This run uses the ASAP7 PDK with modified .lib files. The gates' delay, capacitance and power values were changed, so the results differ from those of the original ASAP7. The other PDK files (.lef, .gds, wire RC) are unchanged.

<file path="config.mk">
export PLATFORM = asap7
export DESIGN_NAME = matrix_decoder_flat
export DESIGN_NICKNAME = d
export VERILOG_FILES = /design/src/rtl/matrix_codec_pkg.sv /design/src/rtl/matrix_decoder_if.sv /design/src/rtl/address_counter.sv /design/src/rtl/matrix_decoder.sv /design/src/flat_wrapper.sv
export SDC_FILE = /design/constraint.sdc
export NUM_CORES = 1
export LEC_CHECK = 0
export BUFFER_PORTS_ARGS = -buffer_cell BUFx2_ASAP7_75t_R
export CORE_AREA = 1 1 7.2 7.4
export CORNER = WC
export DETAILED_ROUTE_END_ITERATION = 6
export DIE_AREA = 0 0 8.2 8.4
export PLACE_DENSITY = 0.79
export SETUP_SLACK_MARGIN = 10.0
export SLEW_MARGIN = 20
export SYNTH_ARGS = -nofsm -noshare
export SYNTH_HDL_FRONTEND = slang
export SYNTH_SLANG_ARGS = --single-unit
export WC_NLDM_LIB_FILES = /design/modified/asap7sc7p5t_AO_RVT_SS_nldm_211120.lib /design/modified/asap7sc7p5t_INVBUF_RVT_SS_nldm_220122.lib /design/modified/asap7sc7p5t_OA_RVT_SS_nldm_211120.lib /design/modified/asap7sc7p5t_SIMPLE_RVT_SS_nldm_211120.lib /design/modified/asap7sc7p5t_SEQ_RVT_SS_nldm_220123.lib
</file>
<file path="constraint.sdc">
# times in ps, capacitances in fF
create_clock -name clk -period 340 [get_ports clk]
set_input_delay 34 -clock clk [delete_from_list [all_inputs] [get_ports clk]]
set_output_delay 34 -clock clk [all_outputs]
set_load 1 [all_outputs]
</file>
<file path="src/rtl/matrix_codec_pkg.sv">
// Shared definitions for the matrix encoder/decoder pair: FSM state encoding and
// default frame geometry.
package matrix_codec_pkg;

  typedef enum logic [2:0] {
    StIdle  = 3'd0,
    StRead  = 3'd1,
    StLatch = 3'd2,
    StWrite = 3'd3,
    StCount = 3'd4,
    StDone  = 3'd5
  } state_e;

  localparam int unsigned DefaultWidth = 8;
  localparam int unsigned DefaultDepth = 16;

endpackage

</file>
<file path="src/rtl/matrix_decoder_if.sv">
// Sequencer handshake plus encoded-frame read port and decoded-frame write port.
interface matrix_decoder_if
  import matrix_codec_pkg::*;
#(
  parameter int unsigned WIDTH = DefaultWidth,
  parameter int unsigned DEPTH = DefaultDepth
);
  localparam int unsigned AW = $clog2(DEPTH);

  logic          start;
  logic          busy;
  logic          done;
  logic          rd_en;
  logic [AW-1:0] rd_addr;
  logic [WIDTH-1:0] rd_data;
  logic          wr_en;
  logic [AW-1:0] wr_addr;
  logic [WIDTH-1:0] wr_data;

  modport master (
    input  start, rd_data,
    output busy, done, rd_en, rd_addr, wr_en, wr_addr, wr_data
  );

  modport slave (
    output start, rd_data,
    input  busy, done, rd_en, rd_addr, wr_en, wr_addr, wr_data
  );

endinterface

</file>
<file path="src/rtl/address_counter.sv">
// Frame word counter: synchronous clear, increments on en, saturates at DEPTH-1.
module address_counter #(
  parameter int unsigned DEPTH = 16,
  localparam int unsigned AW = $clog2(DEPTH)
) (
  input  logic          clk,
  input  logic          rst,
  input  logic          clr,
  input  logic          en,
  output logic [AW-1:0] cnt,
  output logic          co
);

  logic [AW-1:0] cnt_q, cnt_d;

  assign co  = (cnt_q == AW'(DEPTH - 1));
  assign cnt = cnt_q;

  // Holding at the terminal value keeps non-power-of-2 frames from wrapping.
  always_comb begin
    cnt_d = cnt_q;
    if (clr) begin
      cnt_d = '0;
    end else if (en && !co) begin
      cnt_d = cnt_q + AW'(1);
    end
  end

  always_ff @(posedge clk or negedge rst) begin
    if (!rst) begin
      cnt_q <= '0;
    end else begin
      cnt_q <= cnt_d;
    end
  end

endmodule

</file>
<file path="src/rtl/matrix_decoder.sv">
// Undoes differential frame encoding: raw[i] = enc[i] ^ raw[i-1], one word per
// four-cycle read/latch/write/count pass.
module matrix_decoder
  import matrix_codec_pkg::*;
#(
  parameter int unsigned WIDTH = DefaultWidth,
  parameter int unsigned DEPTH = DefaultDepth
) (
  input logic              clk,
  input logic              rst,
  matrix_decoder_if.master bus
);

  localparam int unsigned AW = $clog2(DEPTH);

  state_e           state_q, state_d;
  logic [WIDTH-1:0] in_q, prev_q, decoded;
  logic [AW-1:0]    cnt;
  logic             co, cnt_clr, cnt_en;

  logic             rd_en, wr_en, busy, done;
  logic [AW-1:0]    rd_addr, wr_addr;
  logic [WIDTH-1:0] wr_data;

  address_counter #(
    .DEPTH(DEPTH)
  ) u_address_counter (
    .clk (clk),
    .rst (rst),
    .clr (cnt_clr),
    .en  (cnt_en),
    .cnt (cnt),
    .co  (co)
  );

  assign decoded = in_q ^ prev_q;

  always_comb begin
    state_d = StIdle;
    rd_en   = 1'b0;
    rd_addr = '0;
    wr_en   = 1'b0;
    wr_addr = '0;
    wr_data = '0;
    busy    = 1'b1;
    done    = 1'b0;
    cnt_clr = 1'b0;
    cnt_en  = 1'b0;
    case (state_q)
      StIdle: begin
        busy    = 1'b0;
        cnt_clr = 1'b1;
        state_d = bus.start ? StRead : StIdle;
      end
      StRead: begin
        rd_en   = 1'b1;
        rd_addr = cnt;
        state_d = StLatch;
      end
      StLatch: state_d = StWrite;
      StWrite: begin
        wr_en   = 1'b1;
        wr_addr = cnt;
        wr_data = decoded;
        state_d = StCount;
      end
      StCount: begin
        cnt_en  = 1'b1;
        state_d = co ? StDone : StRead;
      end
      StDone: begin
        done    = 1'b1;
        state_d = StIdle;
      end
      default: state_d = StIdle;
    endcase
  end

  always_ff @(posedge clk or negedge rst) begin
    if (!rst) begin
      state_q <= StIdle;
      in_q    <= '0;
      prev_q  <= '0;
    end else begin
      state_q <= state_d;
      if (state_q == StLatch) begin
        in_q <= bus.rd_data;
      end
      // prev carries the last decoded word; cleared so every frame starts from raw[-1] = 0.
      if (state_q == StIdle) begin
        prev_q <= '0;
      end else if (state_q == StWrite) begin
        prev_q <= decoded;
      end
    end
  end

  assign bus.rd_en   = rd_en;
  assign bus.rd_addr = rd_addr;
  assign bus.wr_en   = wr_en;
  assign bus.wr_addr = wr_addr;
  assign bus.wr_data = wr_data;
  assign bus.busy    = busy;
  assign bus.done    = done;

endmodule

</file>
<file path="src/flat_wrapper.sv">
// flat-port wrapper written by rule: the top's interface ports become plain ports
module matrix_decoder_flat import matrix_codec_pkg::*;
#(
  parameter int unsigned WIDTH = DefaultWidth,
  parameter int unsigned DEPTH = DefaultDepth
)
  (clk, rst, bus_start, bus_rd_data, bus_busy, bus_done, bus_rd_en, bus_rd_addr, bus_wr_en, bus_wr_addr, bus_wr_data);
  matrix_decoder_if #(.WIDTH(WIDTH), .DEPTH(DEPTH)) bus_i ();
  input logic clk;
  input logic rst;
  input wire logic [$bits(bus_i.start)-1:0] bus_start;
  input wire logic [$bits(bus_i.rd_data)-1:0] bus_rd_data;
  output wire logic [$bits(bus_i.busy)-1:0] bus_busy;
  output wire logic [$bits(bus_i.done)-1:0] bus_done;
  output wire logic [$bits(bus_i.rd_en)-1:0] bus_rd_en;
  output wire logic [$bits(bus_i.rd_addr)-1:0] bus_rd_addr;
  output wire logic [$bits(bus_i.wr_en)-1:0] bus_wr_en;
  output wire logic [$bits(bus_i.wr_addr)-1:0] bus_wr_addr;
  output wire logic [$bits(bus_i.wr_data)-1:0] bus_wr_data;
  assign bus_i.start = bus_start;
  assign bus_i.rd_data = bus_rd_data;
  assign bus_busy = bus_i.busy;
  assign bus_done = bus_i.done;
  assign bus_rd_en = bus_i.rd_en;
  assign bus_rd_addr = bus_i.rd_addr;
  assign bus_wr_en = bus_i.wr_en;
  assign bus_wr_addr = bus_i.wr_addr;
  assign bus_wr_data = bus_i.wr_data;
  matrix_decoder #(.WIDTH(WIDTH), .DEPTH(DEPTH)) u_core (.clk(clk), .rst(rst), .bus(bus_i));
endmodule
</file>
<file path="asap7_excerpts/config.mk">
# Excerpt of asap7/config.mk
# A value set with ?= is a default, which the design's own settings replace.
export DONT_USE_CELLS          = *x1p*_ASAP7* *xp*_ASAP7*
export DONT_USE_CELLS          += SDF* ICG*
export MIN_ROUTING_LAYER       ?= M2
export MIN_CLK_ROUTING_LAYER   ?= M4
export MAX_ROUTING_LAYER       ?= M7
</file>
<file path="asap7_excerpts/tech.lef">
# Excerpt of asap7/lef/asap7_tech_1x_201209.lef
LAYER M1
  TYPE ROUTING ;
  DIRECTION VERTICAL ;
  PITCH 0.036 ;
  WIDTH 0.018 ;
END M1
LAYER M2
  TYPE ROUTING ;
  DIRECTION HORIZONTAL ;
  WIDTH 0.018 ;
  PITCH 0.045 0.036 ;
END M2
LAYER M3
  TYPE ROUTING ;
  DIRECTION VERTICAL ;
  PITCH 0.036 ;
  WIDTH 0.018 ;
END M3
LAYER M4
  TYPE ROUTING ;
  DIRECTION HORIZONTAL ;
  PITCH 0.048 ;
  WIDTH 0.024 ;
END M4
LAYER M5
  TYPE ROUTING ;
  DIRECTION VERTICAL ;
  PITCH 0.048 ;
  WIDTH 0.024 ;
END M5
LAYER M6
  TYPE ROUTING ;
  DIRECTION HORIZONTAL ;
  PITCH 0.064 ;
  WIDTH 0.032 ;
END M6
LAYER M7
  TYPE ROUTING ;
  DIRECTION VERTICAL ;
  PITCH 0.064 ;
  WIDTH 0.032 ;
  TYPE ROUTING ;
  DIRECTION VERTICAL ;
END M7
# Excerpt of asap7/lef/asap7sc7p5t_28_R_1x_220121a.lef
SITE asap7sc7p5t
  CLASS CORE ;
  SIZE 0.054 BY 0.270 ;
END asap7sc7p5t
</file>
<file path="asap7_excerpts/setRC.tcl">
# Excerpt of asap7/setRC.tcl
# kohm/um and fF/um, for estimates until the routed wires are extracted.
set_layer_rc -layer M2 -resistance 4.62311E-02 -capacitance 1.84542E-01
set_layer_rc -layer M3 -resistance 3.63251E-02 -capacitance 1.53955E-01
set_layer_rc -layer M4 -resistance 2.03083E-02 -capacitance 1.89434E-01
set_layer_rc -layer M5 -resistance 1.93005E-02 -capacitance 1.71593E-01
set_layer_rc -layer M6 -resistance 1.18619E-02 -capacitance 1.76146E-01
set_layer_rc -layer M7 -resistance 1.25311E-02 -capacitance 1.47030E-01
set_wire_rc -signal -resistance 3.23151E-02 -capacitance 1.73323E-01
set_wire_rc -clock -resistance 5.13971E-02 -capacitance 1.44549E-01
</file>
<file path="asap7_excerpts/modified/cells.lib">
/* modified .lib: these are not the original PDK's values */
/* An excerpt, not the whole library; the values are the modified ones that the flow read. It holds,
   for a selection of cell families, the type with the most total area after synthesis of the first
   run. It also covers part of the worst setup path after layout of the first run. Some of that
   path's arcs have their delay table, with only the index points near the path's slews and loads.
   The other tables are samples, cut to their first index points. Units and nominal conditions, the
   same in each file, are given once. Everything else is left out. */
/* /design/modified/asap7sc7p5t_AO_RVT_SS_nldm_211120.lib (modified) */
library (asap7sc7p5t_AO_RVT_SS_nldm_211120) {
  delay_model : table_lookup;
  capacitive_load_unit (1,ff);
  leakage_power_unit : "1pW";
  time_unit : "1ps";
  voltage_unit : "1V";
  nom_voltage : 0.63;
  lu_table_template (delay_template_7x7_x1) {
    variable_1 : input_net_transition;
    variable_2 : total_output_net_capacitance;
  }
  power_lut_template (power_template_7x7_x1) {
    variable_1 : input_transition_time;
    variable_2 : total_output_net_capacitance;
  }
  cell (AO31x2_ASAP7_75t_R) {
    area : 0.23328;
    leakage_power () {
      value : 2006.4;
    }
    pin (Y) {
      direction : output;
      function : "(A1 * A2 * A3) + (B)";
      timing () {
        related_pin : "A1";
        timing_sense : positive_unate;
        timing_type : combinational;
        cell_rise (delay_template_7x7_x1) {
          index_1 ("5, 10");
          index_2 ("1.44, 2.88, 5.76");
          values ( \
            "37.3156, 44.5499, 57.1886", \
            "38.9487, 46.1782, 58.8197" \
          );
        }
      }
      internal_power () {
        related_pin : "B";
        when : "(!A1 * !A2 * !A3)";
        rise_power (power_template_7x7_x1) {
          index_1 ("5, 10");
          index_2 ("1.44, 2.88");
          values ( \
            "0.140595, 0.147655", \
            "0.134123, 0.141429" \
          );
        }
      }
    }
    pin (A1) {
      direction : input;
      capacitance : 0.953111;
    }
    pin (A2) {
      direction : input;
      capacitance : 0.885556;
    }
    pin (A3) {
      direction : input;
      capacitance : 0.87688;
    }
    pin (B) {
      direction : input;
      capacitance : 0.799075;
    }
  }
}
/* /design/modified/asap7sc7p5t_INVBUF_RVT_SS_nldm_220122.lib (modified) */
library (asap7sc7p5t_INVBUF_RVT_SS_nldm_211120) {
  lu_table_template (delay_template_7x7_x1) {
    variable_1 : input_net_transition;
    variable_2 : total_output_net_capacitance;
  }
  cell (BUFx12f_ASAP7_75t_R) {
    area : 0.26244;
    leakage_power () {
      value : 9504.94;
    }
    pin (Y) {
      direction : output;
      function : "A";
    }
    pin (A) {
      direction : input;
      capacitance : 2.13227;
    }
  }
  cell (BUFx3_ASAP7_75t_R) {
    area : 0.08748;
    pin (Y) {
      direction : output;
      function : "A";
      timing () {
        related_pin : "A";
        timing_sense : positive_unate;
        timing_type : combinational;
        cell_rise (delay_template_7x7_x1) {
          index_1 ("10, 20");
          index_2 ("1.44, 2.88");
          values ( \
            "18.474, 21.4435", \
            "21.443, 24.3929" \
          );
        }
      }
    }
    pin (A) {
      direction : input;
      capacitance : 0.575953;
    }
  }
  cell (BUFx6f_ASAP7_75t_R) {
    area : 0.1458;
    pin (Y) {
      direction : output;
      function : "A";
      timing () {
        related_pin : "A";
        timing_sense : positive_unate;
        timing_type : combinational;
        cell_fall (delay_template_7x7_x1) {
          index_1 ("10, 20, 40, 80");
          index_2 ("5.76, 11.52");
          values ( \
            "22.628, 27.0392", \
            "25.4321, 29.8921", \
            "30.886, 35.3226", \
            "39.0926, 43.794" \
          );
        }
      }
    }
    pin (A) {
      direction : input;
      capacitance : 1.09686;
    }
  }
  cell (INVx1_ASAP7_75t_R) {
    area : 0.04374;
    leakage_power () {
      value : 509.154;
    }
    pin (Y) {
      direction : output;
      function : "!A";
      timing () {
        related_pin : "A";
        timing_sense : negative_unate;
        timing_type : combinational;
        cell_rise (delay_template_7x7_x1) {
          index_1 ("5, 10, 20");
          index_2 ("0.72, 1.44, 2.88");
          values ( \
            "6.7565, 9.94384, 16.2375", \
            "7.95974, 11.1691, 17.4699", \
            "10.3428, 13.6196, 19.9346" \
          );
        }
      }
    }
    pin (A) {
      direction : input;
      capacitance : 0.688732;
    }
  }
}
/* /design/modified/asap7sc7p5t_OA_RVT_SS_nldm_211120.lib (modified) */
library (asap7sc7p5t_OA_RVT_SS_nldm_211120) {
  lu_table_template (delay_template_7x7_x1) {
    variable_1 : input_net_transition;
    variable_2 : total_output_net_capacitance;
  }
  cell (OAI21x1_ASAP7_75t_R) {
    area : 0.11664;
    leakage_power () {
      value : 1813.75;
    }
    pin (Y) {
      direction : output;
      function : "(!A1 * !A2) + (!B)";
      timing () {
        related_pin : "A1";
        timing_sense : negative_unate;
        timing_type : combinational;
        cell_rise (delay_template_7x7_x1) {
          index_1 ("5, 10, 20");
          index_2 ("0.72, 1.44");
          values ( \
            "13.6009, 17.8095", \
            "14.8706, 19.0592", \
            "17.5936, 21.7927" \
          );
        }
      }
    }
    pin (A1) {
      direction : input;
      capacitance : 1.30586;
    }
    pin (A2) {
      direction : input;
      capacitance : 1.11045;
    }
    pin (B) {
      direction : input;
      capacitance : 1.4828;
    }
  }
}
/* /design/modified/asap7sc7p5t_SIMPLE_RVT_SS_nldm_211120.lib (modified) */
library (asap7sc7p5t_SIMPLE_RVT_SS_nldm_211120) {
  lu_table_template (delay_template_7x7_x1) {
    variable_1 : input_net_transition;
    variable_2 : total_output_net_capacitance;
  }
  power_lut_template (power_template_7x7_x1) {
    variable_1 : input_transition_time;
    variable_2 : total_output_net_capacitance;
  }
  cell (AND4x2_ASAP7_75t_R) {
    area : 0.11664;
    leakage_power () {
      value : 1040.77;
    }
    pin (Y) {
      direction : output;
      function : "(A * B * C * D)";
      timing () {
        related_pin : "A";
        timing_sense : positive_unate;
        timing_type : combinational;
        cell_rise (delay_template_7x7_x1) {
          index_1 ("5, 10");
          index_2 ("1.44, 2.88, 5.76");
          values ( \
            "50.9542, 58.884, 71.5951", \
            "52.0812, 59.9749, 72.7284" \
          );
        }
      }
    }
    pin (A) {
      direction : input;
      capacitance : 0.656782;
    }
    pin (B) {
      direction : input;
      capacitance : 0.607073;
    }
    pin (C) {
      direction : input;
      capacitance : 0.602754;
    }
    pin (D) {
      direction : input;
      capacitance : 0.623785;
    }
  }
  cell (NAND2x2_ASAP7_75t_R) {
    area : 0.1458;
    leakage_power () {
      value : 999.497;
    }
    pin (Y) {
      direction : output;
      function : "(!A) + (!B)";
      timing () {
        related_pin : "A";
        timing_sense : negative_unate;
        timing_type : combinational;
        cell_rise (delay_template_7x7_x1) {
          index_1 ("5, 10");
          index_2 ("1.44, 2.88, 5.76");
          values ( \
            "17.2256, 22.7019, 33.4969", \
            "19.0616, 24.6223, 35.459" \
          );
        }
      }
    }
    pin (A) {
      direction : input;
      capacitance : 1.95243;
    }
    pin (B) {
      direction : input;
      capacitance : 2.08294;
    }
  }
  cell (NOR2x1_ASAP7_75t_R) {
    area : 0.08748;
    leakage_power () {
      value : 1054.97;
    }
    pin (Y) {
      direction : output;
      function : "(!A * !B)";
      timing () {
        related_pin : "B";
        timing_sense : negative_unate;
        timing_type : combinational;
        cell_rise (delay_template_7x7_x1) {
          index_1 ("20, 40, 80");
          index_2 ("0.72, 1.44");
          values ( \
            "15.3578, 19.7598", \
            "19.0587, 24.9816", \
            "23.6372, 31.4271" \
          );
        }
      }
    }
    pin (A) {
      direction : input;
      capacitance : 0.996617;
    }
    pin (B) {
      direction : input;
      capacitance : 1.01299;
    }
  }
  cell (OR3x1_ASAP7_75t_R) {
    area : 0.08748;
    leakage_power () {
      value : 1057.53;
    }
    pin (Y) {
      direction : output;
      function : "(A) + (B) + (C)";
      timing () {
        related_pin : "B";
        timing_sense : positive_unate;
        timing_type : combinational;
        cell_fall (delay_template_7x7_x1) {
          index_1 ("10, 20");
          index_2 ("1.44, 2.88");
          values ( \
            "41.1869, 48.7666", \
            "42.9571, 50.541" \
          );
        }
      }
    }
    pin (A) {
      direction : input;
      capacitance : 0.587622;
    }
    pin (B) {
      direction : input;
      capacitance : 0.546666;
    }
    pin (C) {
      direction : input;
      capacitance : 0.547224;
    }
  }
  cell (TIEHIx1_ASAP7_75t_R) {
    area : 0.04374;
    leakage_power () {
      value : 0.936672;
    }
    pin (H) {
      direction : output;
      function : "1";
    }
  }
  cell (XOR2x1_ASAP7_75t_R) {
    area : 0.17496;
    leakage_power () {
      value : 1947.99;
    }
    pin (Y) {
      direction : output;
      function : "(A * !B) + (!A * B)";
      timing () {
        related_pin : "A";
        timing_sense : positive_unate;
        timing_type : combinational;
        when : "!B";
        cell_rise (delay_template_7x7_x1) {
          index_1 ("5, 10, 20");
          index_2 ("0.72, 1.44, 2.88");
          values ( \
            "25.7631, 30.984, 40.9466", \
            "27.6299, 32.8485, 42.8057", \
            "31.3674, 36.5241, 46.4431" \
          );
        }
      }
      internal_power () {
        related_pin : "B";
        when : "!A";
        rise_power (power_template_7x7_x1) {
          index_1 ("5, 10, 20");
          index_2 ("0.72, 1.44");
          values ( \
            "0.196308, 0.19664", \
            "0.191534, 0.191992", \
            "0.179061, 0.179342" \
          );
        }
      }
    }
    pin (A) {
      direction : input;
      capacitance : 1.63279;
    }
    pin (B) {
      direction : input;
      capacitance : 1.64171;
    }
  }
}
/* /design/modified/asap7sc7p5t_SEQ_RVT_SS_nldm_220123.lib (modified) */
library (asap7sc7p5t_SEQ_RVT_SS_nldm_220123) {
  lu_table_template (delay_template_7x7) {
    variable_1 : input_net_transition;
    variable_2 : total_output_net_capacitance;
  }
  power_lut_template (passive_power_template_7x1) {
    variable_1 : input_transition_time;
  }
  cell (DFFASRHQNx1_ASAP7_75t_R) {
    area : 0.37908;
    leakage_power () {
      value : 2722.99;
    }
    pin (QN) {
      direction : output;
      function : "IQN";
      timing () {
        related_pin : "CLK";
        timing_sense : non_unate;
        timing_type : rising_edge;
        cell_fall (delay_template_7x7) {
          index_1 ("40, 80");
          index_2 ("1.44, 2.88");
          values ( \
            "115.411, 131.472", \
            "127.9, 143.962" \
          );
        }
      }
    }
    pin (CLK) {
      direction : input;
      capacitance : 0.442662;
      internal_power () {
        when : "(!D * !RESETN * !SETN * !QN)";
        rise_power (passive_power_template_7x1) {
          index_1 ("5, 10, 20");
          values ( \
            "0.244108, 0.2423, 0.239437" \
          );
        }
      }
    }
    pin (D) {
      direction : input;
      capacitance : 0.538367;
    }
    pin (RESETN) {
      direction : input;
      capacitance : 0.718106;
    }
    pin (SETN) {
      direction : input;
      capacitance : 1.04694;
    }
    ff (IQN,IQNN) {
      clear : "!SETN";
      clocked_on : "CLK";
      next_state : "!D";
      preset : "!RESETN";
    }
  }
}
</file>
# results with the modified .lib
# The excerpt's cells in the synthesized netlist of the first run
[synth_cells_by_type] cell_type="DFFASRHQNx1" n=23 area_um2=8.719
[synth_cells_by_type] cell_type="AO31x2" n=8 area_um2=1.866
[synth_cells_by_type] cell_type="XOR2x1" n=8 area_um2=1.400
[synth_cells_by_type] cell_type="AND4x2" n=8 area_um2=0.933
[synth_cells_by_type] cell_type="INVx1" n=21 area_um2=0.919
[synth_cells_by_type] cell_type="NOR2x1" n=10 area_um2=0.875
[synth_cells_by_type] cell_type="BUFx12f" n=2 area_um2=0.525
[synth_cells_by_type] cell_type="OR3x1" n=5 area_um2=0.437
[synth_cells_by_type] cell_type="NAND2x2" n=2 area_um2=0.292
[synth_cells_by_type] cell_type="BUFx3" n=3 area_um2=0.262
[synth_cells_by_type] cell_type="OAI21x1" n=2 area_um2=0.233
[synth_cells_by_type] cell_type="TIEHIx1" n=1 area_um2=0.044
[synth_cells_by_type] cell_type="types not in the excerpt (16)" n=36 area_um2=3.660
[synth_cells_by_type] cell_type="all cells" n=129 area_um2=20.164

# Worst setup path after layout of the first run, arc by arc
# Loads are pin plus wire capacitance. Wire resistance can move a delay away from a plain table lookup.
[layout_path_start] kind="register to output" launch_clk_at_ps=54.5
[layout_path_arcs] cell_type="DFFASRHQNx1" arc="CLK to QN" edges="rise to fall" wire_delay_in_ps=0.0 input_transition_ps=45.9 fanout=2 output_load_fF=1.99 arc_delay_ps=123.3 t_out_ps=177.8
[layout_path_arcs] cell_type="BUFx6f" arc="A to Y" edges="fall to fall" wire_delay_in_ps=0.1 input_transition_ps=58.2 fanout=6 output_load_fF=6.09 arc_delay_ps=34.6 t_out_ps=212.5
[layout_path_arcs] cell_type="OR3x1" arc="B to Y" edges="fall to fall" wire_delay_in_ps=0.7 input_transition_ps=15.6 fanout=2 output_load_fF=1.85 arc_delay_ps=44.3 t_out_ps=257.5
[layout_path_arcs] cell_type="BUFx6f" arc="A to Y" edges="fall to fall" wire_delay_in_ps=0.1 input_transition_ps=25.8 fanout=8 output_load_fF=9.49 arc_delay_ps=28.5 t_out_ps=286.1
[layout_path_arcs] cell_type="NOR2x1" arc="B to Y" edges="fall to rise" wire_delay_in_ps=3.0 input_transition_ps=22.5 fanout=1 output_load_fF=0.71 arc_delay_ps=15.8 t_out_ps=304.9
[layout_path_arcs] cell_type="BUFx3" arc="A to Y" edges="rise to rise" wire_delay_in_ps=0.1 input_transition_ps=18.6 fanout=1 output_load_fF=1.17 arc_delay_ps=20.5 t_out_ps=325.4
[layout_capture] t_arrival_ps=325.5 t_required_ps=306.0 setup_slack_ps=-19.5

# results with the modified .lib
==> impl.org, run 1 <==
** Yosys
- Share of Yosys cell area claimed by the top area cell type :: 0.432
- Synthesis produced between 100 and 150 cells.
- By area, the combinational part of the netlist is dominated by simple AND/OR/NAND/NOR gates.
- Of the synthesized area, sequential elements account for 0.432.
- Area of the mapped netlist :: 20.2 um2
- Of the total synthesized cell area, the portion taken by full adders, half adders and majority gates is 0.
- After synthesis, the netlist uses 28 different library cells.
- DFFASRHQNx1 takes more of the synthesized area than any other cell.
- Post-synthesis share of cell area spent on xor and xnor gates :: 0.0774
- The post-synthesis compound-gate area fraction was 0.176.
- For this run, the number of Yosys warnings is 1.
- Each instance of the synthesized netlist takes up on average 0.156 um2.
- Largest cells by area after synthesis :: DFFASRHQNx1, AO31x2, XOR2x1
- Of the total synthesized cell area, the portion taken by AND, OR, NAND and NOR gates is 0.207.
- Synthesis inferred 23 register bits.

** Power and ir drop
- IR Drop Worst-Case VDD :: 0.00601 V
- For this design the ratio of total power to cell area is 17800 nW/um2.
- Overall power consumption after layout is estimated at around 0.50 mW.
- LEAKAGE :: approximately 250 nW

** Flow run
- Number of violations of the max-capacitance limit :: 0

** Floorplan
- Row generation in the floorplan step produced 23 rows.
- The floorplan step defined a die boundary enclosing approximately 70 um2.
- For this configuration, the core starts out at a cell density of 0.527.
- Height of the die :: about 8.4 um
- Horizontal extent of the die :: slightly above 8 um
- The floorplan step defined a core boundary enclosing roughly 38 um2.
- Count of boundary I/O pins :: 31

** Setup path
- At the worst endpoint, the required time is between 300 and 400 ps.
- Along the worst path, the maximum fanout reaches 8.
- Data arrives at the worst endpoint at 325 ps.
- Among all stages on the critical path, the largest delay is contributed by DFFASRHQNx1.
- Launching element type of the critical path :: register
- Total buffers and inverters traversed by the critical path :: 3
- On the critical path the largest part of the delay comes from flip-flops.
- The largest single stage delay on the critical path is ~120 ps.
- Crit. End Element :: output port
- In this design, the critical path's most frequently occurring cell is BUFx6f.
- Chain of cells forming the critical path :: BUFx6f > OR3x1 > BUFx6f > NOR2x1 > BUFx3
- The worst setup path is of the register to output port kind.

** Timing
- For the pin with the worst max-slew slack, the measured transition is around 140 ps.
- The routed design could run at a clock period as short as ~360 ps.
- Between clock sinks in the finished design, the worst skew comes to between 5 and 6 ps.
- RSZ-0062 raised after global routing :: yes
- Final worst path period share :: 1.06
- Setup violations remaining at the end of the flow were counted as 17.
- The worst pin sits at a relative slew slack of 0.575.
- Crit path setup slack, layout :: -19.5 ps
- The total count of max-transition violations in the final report is 0.
- Hold violation count in the final report :: 0
- Upper clock frequency limit :: approximately 2800 MHz

** Cells and area
- In the final layout, the share of cells above drive strength 1 is 0.495.
- The library cell used most frequently in the layout, excluding fill and tap cells, is BUFx3.
- The area growth from synthesis to layout is 40.5%.
- Final-stage net count :: about 230
- FF/Latch Area :: 8.72 um2
- The repair_antennas step left the layout with diodes totalling 0.
- Filler Cell Count :: approximately 180
- The multi-input combinational cells in the finished layout cover a total of about 9.4 um2.
- Share of the core filled with cells :: 0.741
- Top library cells by usage in the layout, fill and taps aside :: BUFx3, DFFASRHQNx1, TIEHIx1

** Routing
- TritonRoute pass-1 iters :: 2
- DR WL M4 :: ~45 um
- Post-route M2 wirelength :: between 150 and 200 um
- Highest routed layer :: M5
- For this block, the initial DRC count from the detailed router was 21.
- Summing over every cut layer, the via total after detailed routing is between 1500 and 2000.
- Total DRC errors in the routed layout :: 0
- In this run the remaining antenna-violating nets after routing total 0.
- Summed over all nets, wire length on M3 after detailed routing comes to approximately 250 um.
- Wires add up to between 400 and 500 um.
- After detailed routing, the average wire length per cell comes to 1.79 um.
- In the routed layout, each cell is associated on average with a via count of between 5 and 6.

** Clock network
- TritonCTS built the clock tree.
- Clock Latency Late Sink :: 56 ps
- CTS built an H-tree with a depth of 1.
- Clock tree root driver cell :: BUFx2
- In this run the deepest clock path goes through 2 buffers.
- Clock buffers created by TritonCTS :: 3
- Clock slew at the register clock pins of the worst setup and hold paths :: between 40 and 50 ps
- For this design, the sink count on the clock tree is 23.

** GRT
- The via count of the first global-routing pass is around 1600.
- For this run, the total global-route usage over all layers was measured as 0.0810.
- Largest net degree at the start of global routing :: 24
- First-pass GRT wire length :: roughly 700 um
- Total grt overflow :: 0

** Placement
- Weighted congestion at the end of routability-driven global placement :: between 0.5 and 0.6
- In this run the tool buffered the top-level ports with 30 buffer cells.
- Final HPWL from detailed placement :: approximately 280 um
- OpenSTA, run right after detailed placement, puts the worst setup slack at approximately 11 ps.

** Min path
- The min-delay analysis places its worst path in the category input pin to async pin.

** Outcome
- The checks that failed: setup timing.
- The run finished, with violations left.
-- report_power, final --
part	switching, mW	internal (mW)	leakage (nW)
Combinational	0.134	0.214	215
Clock	0.0184	0.0146	3.17
Sequential	0.0211	0.102	33.6
-- metrics by stage --
stage / cells / instance area, um2 / hold WS (ps) / TNS (ps)
final: 262 / 28.3 / 11.8 / -193
after global routing: 262 / 28.3 / 13.4 / -329
after floorplan: 151 / 21.1 / 2.08 / 0
after global placement: 226 / 24.5 / 49.7 / 0
after detailed placement: 226 / 24.5 / 50.6 / 0
after CTS: 257 / 27.7 / 12.3 / -103
-- registers in the layout, summed over array words and instances, names as in the netlist --
register                      cells
u_core.in_q                       8
u_core.state_q                    3
u_core.prev_q                     8
u_core.u_address_counter.cnt      4
-- worst paths after layout --
check                                   end  cells past startpoint         startpoint  slack [ps]
max                          bus_wr_addr[0]                      5  u_core.state_q[0]         -19
min                          u_core.in_q[0]                      3                rst          12
min reg2reg                  u_core.in_q[5]                      2     u_core.in_q[5]         123
min in group clk             u_core.in_q[1]                      3     bus_rd_data[1]          22
max reg2reg                u_core.prev_q[6]                      7  u_core.state_q[2]          13
max in group asynchronous  u_core.prev_q[1]                      3                rst         290
-- tightest hold or removal path, delay by kind of cell --
kind     cells  cell delay (ps)
buf+inv      3               95
-- per-layer routing --
| layer | vias to the layer above | global-route usage |
|---|---|---|
| M6 | 0 | 0 |
| M2 | 854 | 0.147 |
| M7 | - | 0 |
| M1 | 567 | - |
| M4 | 17 | 0.0246 |
| M5 | 0 | 0.0271 |
| M3 | 99 | 0.193 |
-- cell type report --
type                    instances  area share
inverters                      23      0.0412
tie cells                      23      0.0355
clock buffers                   4      0.0103
repair buffers                 70       0.227
multi-input cells              73       0.330
flip-flops and latches         23       0.308
well taps                      46      0.0473
-- cell families (layout without fill, tap and decap cells) --
logic type             after synthesis  count (layout)
flip-flops                          23              23
buffers and inverters               32              97
AND/OR/NAND/NOR                     40              40
XOR/XNOR                             9               9
other                                1              23
AO/OA/AOI/OAI                       24              24
-- synthesized netlist by cell type --
library cell  number
BUFx12f            2
NAND2x2            2
OA211x2            1
NOR2x1            10
OAI21x1            2
AO21x1             7
AND4x1             8
AND2x4             1
INVx1             21
INVx2              2
OR2x2              1
AND3x1             1
OA21x2             2
DFFASRHQNx1       23
AND3x4             1
AOI22x1            1
AO31x2             8
AOI21x1            2
OR4x1              2
XOR2x2             1
AND4x2             8
OA22x2             1
OR3x1              5
XOR2x1             8
BUFx2              4
TIEHIx1            1
BUFx3              3
AND2x2             1
-- what timing repair did --
action,in CTS,in global routing
setup endpoints to repair,24,29
setup buffers,24,6
gates cloned,1,0
pin swaps,12,14
hold buffers,2,0
endpoints found under the hold margin,23,0
resized for setup,31,5
(Power assumes the default switching activity.)
==> inputs of run 2 (changes only) <==
Settings changed: CORE_AREA 1 1 7.2 7.4 to 1 1 7.8 8, DIE_AREA 0 0 8.2 8.4 to 0 0 8.8 9, PLACE_DENSITY 0.79 to 0.77, SYNTH_HIERARCHICAL from default to 1, SYNTH_MINIMUM_KEEP_SIZE from default to 0.
Clock period 340 ps to 310 ps, I/O delays scaled along.
# results with the modified .lib
==> impl.org, run 2 <==
** Routing
- The wire length on M4 came to 44 um (was 45 um).
- M3 WL post-DR :: 253 um (was 254 um)
- Vias after detailed routing :: 1851 (was 1537)
- The count of nets left with antenna violations after detail routing is 0 (unchanged).
- TritonRoute pass-1 iters :: 2 (unchanged)
- The M2 wire length was 147 um (was 151 um).
- Routed wire length :: 464 um (was 469 um)
- Total DRC errors in the routed layout :: 0 (unchanged)
- The average wire per cell in the routed design was 1.49 um (was 1.79 um).
- Vias/cell :: 5.93 (was 5.87)
- The number of DRC markers after the initial detailed-route iteration came to 41 (was 21).

** Setup path
- The endpoint of the most critical register-to-register path is u_core/u_address_counter/cnt[2] (was u_core.prev_q[6]).
- Capturing instance or port of the critical path :: bus_wr_addr[1] (was bus_wr_addr[0])
- The arrival time at the worst endpoint is 330 ps (was 325 ps).
- The worst reg-to-reg path cell count came to 5 (was 7).
- Critical path startpoint :: u_core/state_q[2] (was u_core.state_q[0])
- The kind of capture point of the worst setup path was an output port (unchanged).
- The peak fanout along the critical path came to 17 (was 8).
- The startpoint-to-endpoint class of the critical path is register to output port (unchanged).
- The origin of the critical flop-to-flop path was u_core/state_q[0] (was u_core.state_q[2]).
- Launching element type of the critical path :: register (unchanged)
- The reg-to-reg setup timing slack was -20 ps (was 13 ps).
- The required arrival time at the worst endpoint was 279 ps (was 306 ps).

** Cells and area
- Most common cell after layout, fill and taps aside :: BUFx3 (unchanged)
- Filler Cell Count :: 213 (was 184)
- Finished layout cell area :: 33.5 um2 (was 28.3 um2)
- The post-layout utilization of the core came to 0.736 (was 0.741).
- Top library cells by usage in the layout, fill and taps aside: BUFx3, BUFx2, DFFASRHQNx1, TIEHIx1, OA21x2 (was BUFx3, DFFASRHQNx1, TIEHIx1).
- The signed area change from the synthesized netlist to the final layout is 46.5% (was 40.5%).
- Final-stage net count :: 274 (was 228)
- Diode count :: 0 (unchanged)
- Final Instance Count excl. Fillers :: 312 (was 262)
- The share of cells above drive strength 1 is 0.546 (was 0.495).

** Floorplan
- The floorplan row count was 25 (was 23).
- The die area was 79.2 um2 (was 68.9 um2).
- The horizontal die dimension was 8.80 um (was 8.20 um).
- Height of the die :: 9 um (was 8.40 um)
- The number of top-level pins was 31 (unchanged).
- Core Footprint :: 45.6 um2 (was 38.2 um2)
- Initial standard-cell utilization of the core :: 0.502 (was 0.527)

** Yosys
- Share of async-settable or async-resettable flops after synthesis :: 1.00 (unchanged)
- Largest cells by area after synthesis :: DFFASRHQNx1, OA21x2, OAI21x1 (was DFFASRHQNx1, AO31x2, XOR2x1)
- Register area share after synthesis :: 0.381 (was 0.432)
- Leading area contributor after synthesis :: DFFASRHQNx1 (unchanged)
- Post-synth top flop :: DFFASRHQNx1 (unchanged)
- The most numerous cell in the Yosys netlist is DFFASRHQNx1 (unchanged).
- Flop and latch count out of synthesis :: 23 (unchanged)
- Synth cell count leaders: DFFASRHQNx1, OA21x2, OAI21x1, INVx1 (was DFFASRHQNx1, INVx1, NOR2x1).
- Library cells used by synthesis :: 28 (unchanged)
- Count of synthesis-stage warnings from yosys :: 34 (was 1)
- The mean instance size in the synthesized netlist came to 0.141 um2 (was 0.156 um2).
- Area of the mapped netlist :: 22.9 um2 (was 20.2 um2)
- Share of Yosys cell area claimed by the top area cell type :: 0.381 (was 0.432)
- Instance count of the mapped netlist :: 162 (was 129)

** GRT
- First-pass GRT wire length :: 758 um (was 699 um)
- The leftover overflow at the end of global routing is 0 (unchanged).
- The pin count of the biggest net entering global routing came to 24 (unchanged).
- The via count of the first global-routing pass was 1776 (was 1559).
- Total routing usage reported by global routing :: 0.0760 (was 0.0810)

** Min path
- The type of the worst min-delay path is input pin to async pin (unchanged).

** Clock network
- The clock root buffer master is BUFx2 (unchanged).
- The worst-case clock buffer depth came to 2 (unchanged).
- The CTS tree was done (unchanged).
- Clock tree sinks :: 23 (unchanged)
- The post-CTS clock slew at the launch and capture registers of the worst setup and hold paths is 51 ps (was 48 ps).
- Clock buffers created by TritonCTS :: 3 (unchanged)
- CTS H-tree depth :: 1 (unchanged)
- The insertion delay to the later sink of the worst-skew pair came to 57 ps (was 56 ps).

** Timing
- The headroom to the max-slew limit came to 0.600 (was 0.575).
- The setup skew after layout was 6.32 ps (was 5.94 ps).
- Static timing analysis puts the maximum clock frequency at about 2800 MHz.
- RSZ-0062 raised after global routing: yes (unchanged).
- Counting I/O delays and the setup requirement, the final critical path takes approximately 360 ps.
- Total count of max-transition violations in the final report :: 0 (unchanged)
- Worst Tran Pin Value :: 128 ps (was 136 ps)
- The number of setup violations in the final report is 37 (was 17).
- The final worst slack came to -51.5 ps (was -19.5 ps).
- Final hold slack :: 4.03 ps (was 11.8 ps)
- The setup TNS came to -1034 ps (was -193 ps).
- The final count of hold timing violations was 0 (unchanged).
- Final worst path period share :: 1.17

** Placement
- The total of buffers placed on input and output ports was 30 (unchanged).
- The half-perimeter wire length after detailed placement is 312 um (was 283 um).
- Inst Count DP :: 279 (was 226)
- The last weighted congestion value of the routability-driven placer came to 0.492 (was 0.521).
- Placement Setup Slack :: -6.29 ps (was 10.9 ps)
- The placed cell area is 28.8 um2 (was 24.5 um2).

** Power and ir drop
- IR Drop Worst-Case VDD :: 0.00611 V (was 0.00601 V)
- The power after layout was 0.744 mW (was 0.504 mW).
- LEAKAGE :: 328 nW (was 252 nW)
- Power per unit of standard cell area :: 22200 nW/um2 (was 17800 nW/um2)

** Flow run
- The max-capacitance violation count is 0 (unchanged).

** Outcome
- Outcome :: finished with violations (unchanged)
- Failing checks: setup timing (unchanged).
-- run 2: worst min-delay path by stage --
stage	from	end	slack [ps]	cells after the start
floorplan	rst	u_core/in_q[0]	-0.9	0
global placement	rst	u_core/in_q[2]	48	1
detailed placement	rst	u_core/in_q[2]	49	1
CTS	bus_rd_data[0]	u_core/in_q[0]	6	3
global route	bus_rd_data[1]	u_core/in_q[1]	5	3
finish	rst	u_core/in_q[0]	4	3
-- run 2: what timing repair did --
item / in CTS / in global routing
setup buffers: 15 / 4
hold buffers: 11 / 0
resized for setup: 45 / 12
cloned: 1 / 0
endpoints found under the setup margin: 39 / 41
hold endpoints to repair: 32 / 0
pin swaps: 23 / 10
-- run 2: kinds of logic after synthesis --
| kind of cell | count (synthesis) | share of synthesized area |
|---|---|---|
| AND/OR/NAND/NOR | 47 | 0.203 |
| XOR/XNOR | 9 | 0.0631 |
| buffers and inverters | 32 | 0.116 |
| other | 2 | 0.00382 |
| AO/OA/AOI/OAI | 49 | 0.233 |
| flip-flops | 23 | 0.381 |
-- run 2: power by group --
part	leakage, nW	internal [mW]	switching (mW)
clock network	3.17	0.0161	0.0214
logic	290	0.369	0.193
registers	35.2	0.113	0.0316
total	328	0.498	0.246
-- run 2: layout make-up --
type	instances	area [um2]	share of cell area
multi-input cells	105	11.9	0.353
repair buffers	87	9.10	0.271
flip-flops and latches	23	8.72	0.260
well taps	50	1.46	0.0435
inverters	20	1.11	0.0330
tie cells	23	1.01	0.0300
clock buffers	4	0.292	0.00870
-- run 2: per-layer routing --
layer	vias to the layer above	GRT usage	part of all wire
M1	717	-	-
M2	999	0.154	0.32
M3	111	0.166	0.55
M4	24	0.0203	0.095
M5	0	0.0287	0.039
M6	0	0	0
M7	-	0	0
-- run 2: critical path, stage by stage (launching register included) --
cell,delay [ps]
DFFASRHQNx1,126
BUFx5,51
AND2x4,42
AND3x1,27
BUFx2,23
==> inputs of run 3 (changes only) <==
Settings changed: ABC_AREA from default to 1, CORE_AREA 1 1 7.8 8 to 1 1 7.5 7.7, DIE_AREA 0 0 8.8 9 to 0 0 8.5 8.7, PLACE_DENSITY 0.77 to 0.76.
# results with the modified .lib
==> impl.org, run 3 <==
** Yosys
- The mean instance size in the synthesized netlist was 0.142 um2 (was 0.141 um2).
- The sequential share of the synthesized area is 0.427 (was 0.381).
- The number of distinct standard cells referenced by the synthesized netlist was 26 (was 28).
- Count of synthesis-stage warnings from yosys :: 34 (unchanged)
- Leading area contributor after synthesis :: DFFASRHQNx1 (unchanged)
- Flop and latch count out of synthesis :: 23 (unchanged)
- Area of the mapped netlist :: 20.4 um2 (was 22.9 um2)
- The most numerous cell in the Yosys netlist was INVx1 (was DFFASRHQNx1).
- Instance count of the mapped netlist :: 144 (was 162)
- Largest cells by area after synthesis :: DFFASRHQNx1, INVx1, OAI21x1 (was DFFASRHQNx1, OA21x2, OAI21x1)
- Post-synth top flop :: DFFASRHQNx1 (unchanged)
- Synth cell count leaders :: INVx1, DFFASRHQNx1, OAI21x1 (was DFFASRHQNx1, OA21x2, OAI21x1, INVx1)
- Share of Yosys cell area claimed by the top area cell type :: 0.427 (was 0.381)
- Share of async-settable or async-resettable flops after synthesis :: 1.00 (unchanged)

** Power and ir drop
- The power density over the cells is 18500 nW/um2 (was 22200 nW/um2).
- The peak supply drop is 0.00436 V (was 0.00611 V).
- The static leakage power came to 296 nW (was 328 nW).
- The power after layout was 0.543 mW (was 0.744 mW).

** Setup path
- Crit. End Element :: output port (unchanged)
- The peak fanout along the critical path came to 5 (was 17).
- Chain of cells forming the critical path: BUFx3 > INVx3 > AND3x2 > AND2x2 > BUFx2 (was BUFx5 > AND2x4 > AND3x1 > BUFx2).
- The reg-to-reg setup timing slack came to -33 ps (was -20 ps).
- The origin of the critical flop-to-flop path is u_core/state_q[2] (was u_core/state_q[0]).
- Delay of the slowest cell on the worst path :: 119 ps (was 126 ps)
- Data arrival time of the critical path :: 332 ps (was 330 ps)
- The buffering stage count on the worst path with inverters included is 3 (was 2).
- WP data required :: 279 ps (about the same)
- The startpoint-to-endpoint class of the critical path was register to output port (unchanged).
- Terminus of the critical flop-to-flop path :: u_core/u_address_counter/cnt[0] (was u_core/u_address_counter/cnt[2])
- Crit-path slowest cell :: DFFASRHQNx1 (unchanged)
- The cell family with the largest share of critical-path delay is flip-flops (unchanged).
- The worst reg-to-reg path cell count was 8 (was 5).
- Launching element type of the critical path :: register (unchanged)

** Clock network
- The worst-case clock buffer depth was 2 (unchanged).
- The CTS H-tree depth is 1 (unchanged).
- Clock tree from TritonCTS :: done (unchanged)
- Clock Latency Late Sink :: 57 ps (about the same)
- The clock sink count is 23 (unchanged).
- The post-CTS clock slew at the launch and capture registers of the worst setup and hold paths is 52 ps (was 51 ps).
- The number of buffers added by the clock tree synthesis step came to 3 (unchanged).
- The clock root buffer master is BUFx2 (unchanged).

** Cells and area
- Top library cells by usage in the layout, fill and taps aside: BUFx3, INVx1, DFFASRHQNx1, TIEHIx1, BUFx2 (was BUFx3, BUFx2, DFFASRHQNx1, TIEHIx1, OA21x2).
- The post-layout utilization of the core came to 0.707 (was 0.736).
- Final-stage net count :: 246 (was 274)
- Most common cell after layout, fill and taps aside :: BUFx3 (unchanged)
- The share of cells above drive strength 1 was 0.526 (was 0.546).
- Filler Cell Count :: 207 (was 213)
- The signed area change from the synthesized netlist to the final layout was 44.0% (was 46.5%).
- Diode count :: 0 (unchanged)

** Floorplan
- The number of top-level pins was 31 (unchanged).
- Area enclosed by the die boundary :: 74.0 um2 (was 79.2 um2)
- The horizontal die dimension is 8.50 um (was 8.80 um).
- The floorplan row count came to 24 (was 25).
- The vertical die dimension was 8.70 um (was 9 um).
- The placeable core region was 41.6 um2 (was 45.6 um2).
- The initial standard-cell utilization of the core came to 0.491 (was 0.502).

** Routing
- M3 WL post-DR :: 222 um (was 253 um)
- The number of DRC markers after the initial detailed-route iteration is 14 (was 41).
- Vias/cell :: 5.31 (was 5.93)
- The count of nets left with antenna violations after detail routing is 0 (unchanged).
- The M2 wire length was 133 um (was 147 um).
- Wirelength per Cell :: 1.44 um (was 1.49 um)
- The total number of vias was 1497 (was 1851).
- DR WL M4 :: 32 um (was 44 um)
- The wire length reported by the detailed router was 407 um (was 464 um).
- The first-pass iteration count of the detailed router is 2 (unchanged).
- Total DRC errors in the routed layout :: 0 (unchanged)

** Min path
- Classification of the worst-slack hold path :: input pin to async pin (unchanged)

** Outcome
- Outcome :: finished with violations (unchanged)
- Failing checks :: setup timing (unchanged)

** Timing
- The headroom to the max-slew limit came to 0.615 (was 0.600).
- Min Tclk post-route :: 363 ps (was 361 ps)
- Hold violation count in the final report :: 0 (unchanged)
- The final worst slack was -53.2 ps (was -51.5 ps).
- Final worst path period share :: 1.17 (about the same)
- The total count of max-transition violations in the final report came to 0 (unchanged).
- Worst Clk Skew :: 4.02 ps (was 6.32 ps)
- The setup TNS came to -1146 ps (was -1034 ps).
- The number of setup violations in the final report was 37 (unchanged).
- The hold slack came to 0.490 ps (was 4.03 ps).
- The highest clock rate was 2750 MHz (was 2770 MHz).
- RSZ-0062 raised after global routing :: yes (unchanged)
- Worst Tran Pin Value :: 123 ps (was 128 ps)

** GRT
- The total global-route track usage came to 0.0692 (was 0.0760).
- Largest net degree at the start of global routing :: 24 (unchanged)
- First-pass GRT wire length :: 640 um (was 758 um)
- Total grt overflow :: 0 (unchanged)
- The via count of the first global-routing pass came to 1527 (was 1776).

** Placement
- Placement Setup Slack :: -7.57 ps (was -6.29 ps)
- The total of buffers placed on input and output ports is 30 (unchanged).
- Final HPWL from detailed placement :: 293 um (was 312 um)
- The last weighted congestion value of the routability-driven placer was 0.503 (was 0.492).

** Flow run
- Number of violations of the max-capacitance limit :: 0 (unchanged)
## run 3: power breakdown
| group | total, mW | switching, mW | internal, mW | leakage, nW |
|---|---|---|---|---|
| Combinational | 0.377 | 0.150 | 0.226 | 258 |
| Clock | 0.0352 | 0.0220 | 0.0132 | 2.89 |
| Sequential | 0.131 | 0.0204 | 0.111 | 35.0 |
## run 3: cell families (layout without fill, tap and decap cells)
logic type | count (synthesis) | after routing | synth area share
AO/OA/AOI/OAI | 24 | 24 | 0.130
XOR/XNOR | 8 | 8 | 0.0628
buffers and inverters | 44 | 113 | 0.126
flip-flops | 23 | 23 | 0.427
other | 2 | 23 | 0.00428
AND/OR/NAND/NOR | 43 | 43 | 0.250
## run 3: timing repair
action / CTS / global route
resized for setup: 36 / 8
gates cloned: 0 / 1
hold endpoints to repair: 23 / 0
pin swaps: 16 / 7
setup buffers: 15 / 6
setup endpoints to repair: 30 / 42
hold buffers: 2 / 0
## run 3: worst max path at each step
stage | end | cells past startpoint | slack (ps) | start
2_1_floorplan | u_core/u_address_counter/cnt[0] | 7 | -59 | u_core/state_q[0]
3_3_place_gp | bus_wr_data[7] | 7 | 1 | u_core/state_q[2]
3_5_place_dp | bus_wr_data[7] | 7 | -8 | u_core/state_q[2]
4_1_cts | bus_wr_data[7] | 7 | -53 | u_core/state_q[2]
5_1_grt | bus_wr_data[7] | 7 | -63 | u_core/state_q[2]
6_report | bus_rd_addr[3] | 5 | -53 | u_core/state_q[0]
## run 3: area by class of cell
type                       instances  area (um2)  share of cell area
tie                               23        1.01              0.0342
sequential                        23        8.72               0.296
clock buffer                       3       0.219             0.00743
inverter                          37        1.82              0.0619
timing repair buffer              72        6.84               0.232
multi-input combinational         75        9.36               0.318
clock inverter                     1      0.0583             0.00198
tap                               48        1.40              0.0476
## run 3: per-layer routing
layer  vias up  part of all wire  global-route usage
M7           -                 0                   0
M6           0                 0                   0
M5           0             0.044              0.0255
M4          23             0.079              0.0245
M3          80              0.55               0.149
M2         803              0.33               0.137
M1         591                 -                   -
## run 3: worst register-to-register path, stage delays in order (launching register included)
cell and delay (ps):
DFFASRHQNx1 119, BUFx3 36, INVx3 12, BUFx3 21, BUFx6f 18, NOR3x2 18
BUFx6f 24, AO21x1 44, AOI21x1 25
## run 3: metrics by stage
step	cell area, um2	std cells
after floorplan	21.4	165
after global placement	25.8	254
after detailed placement	25.8	254
after CTS	28.6	275
after global routing	29.4	282
final	29.4	282
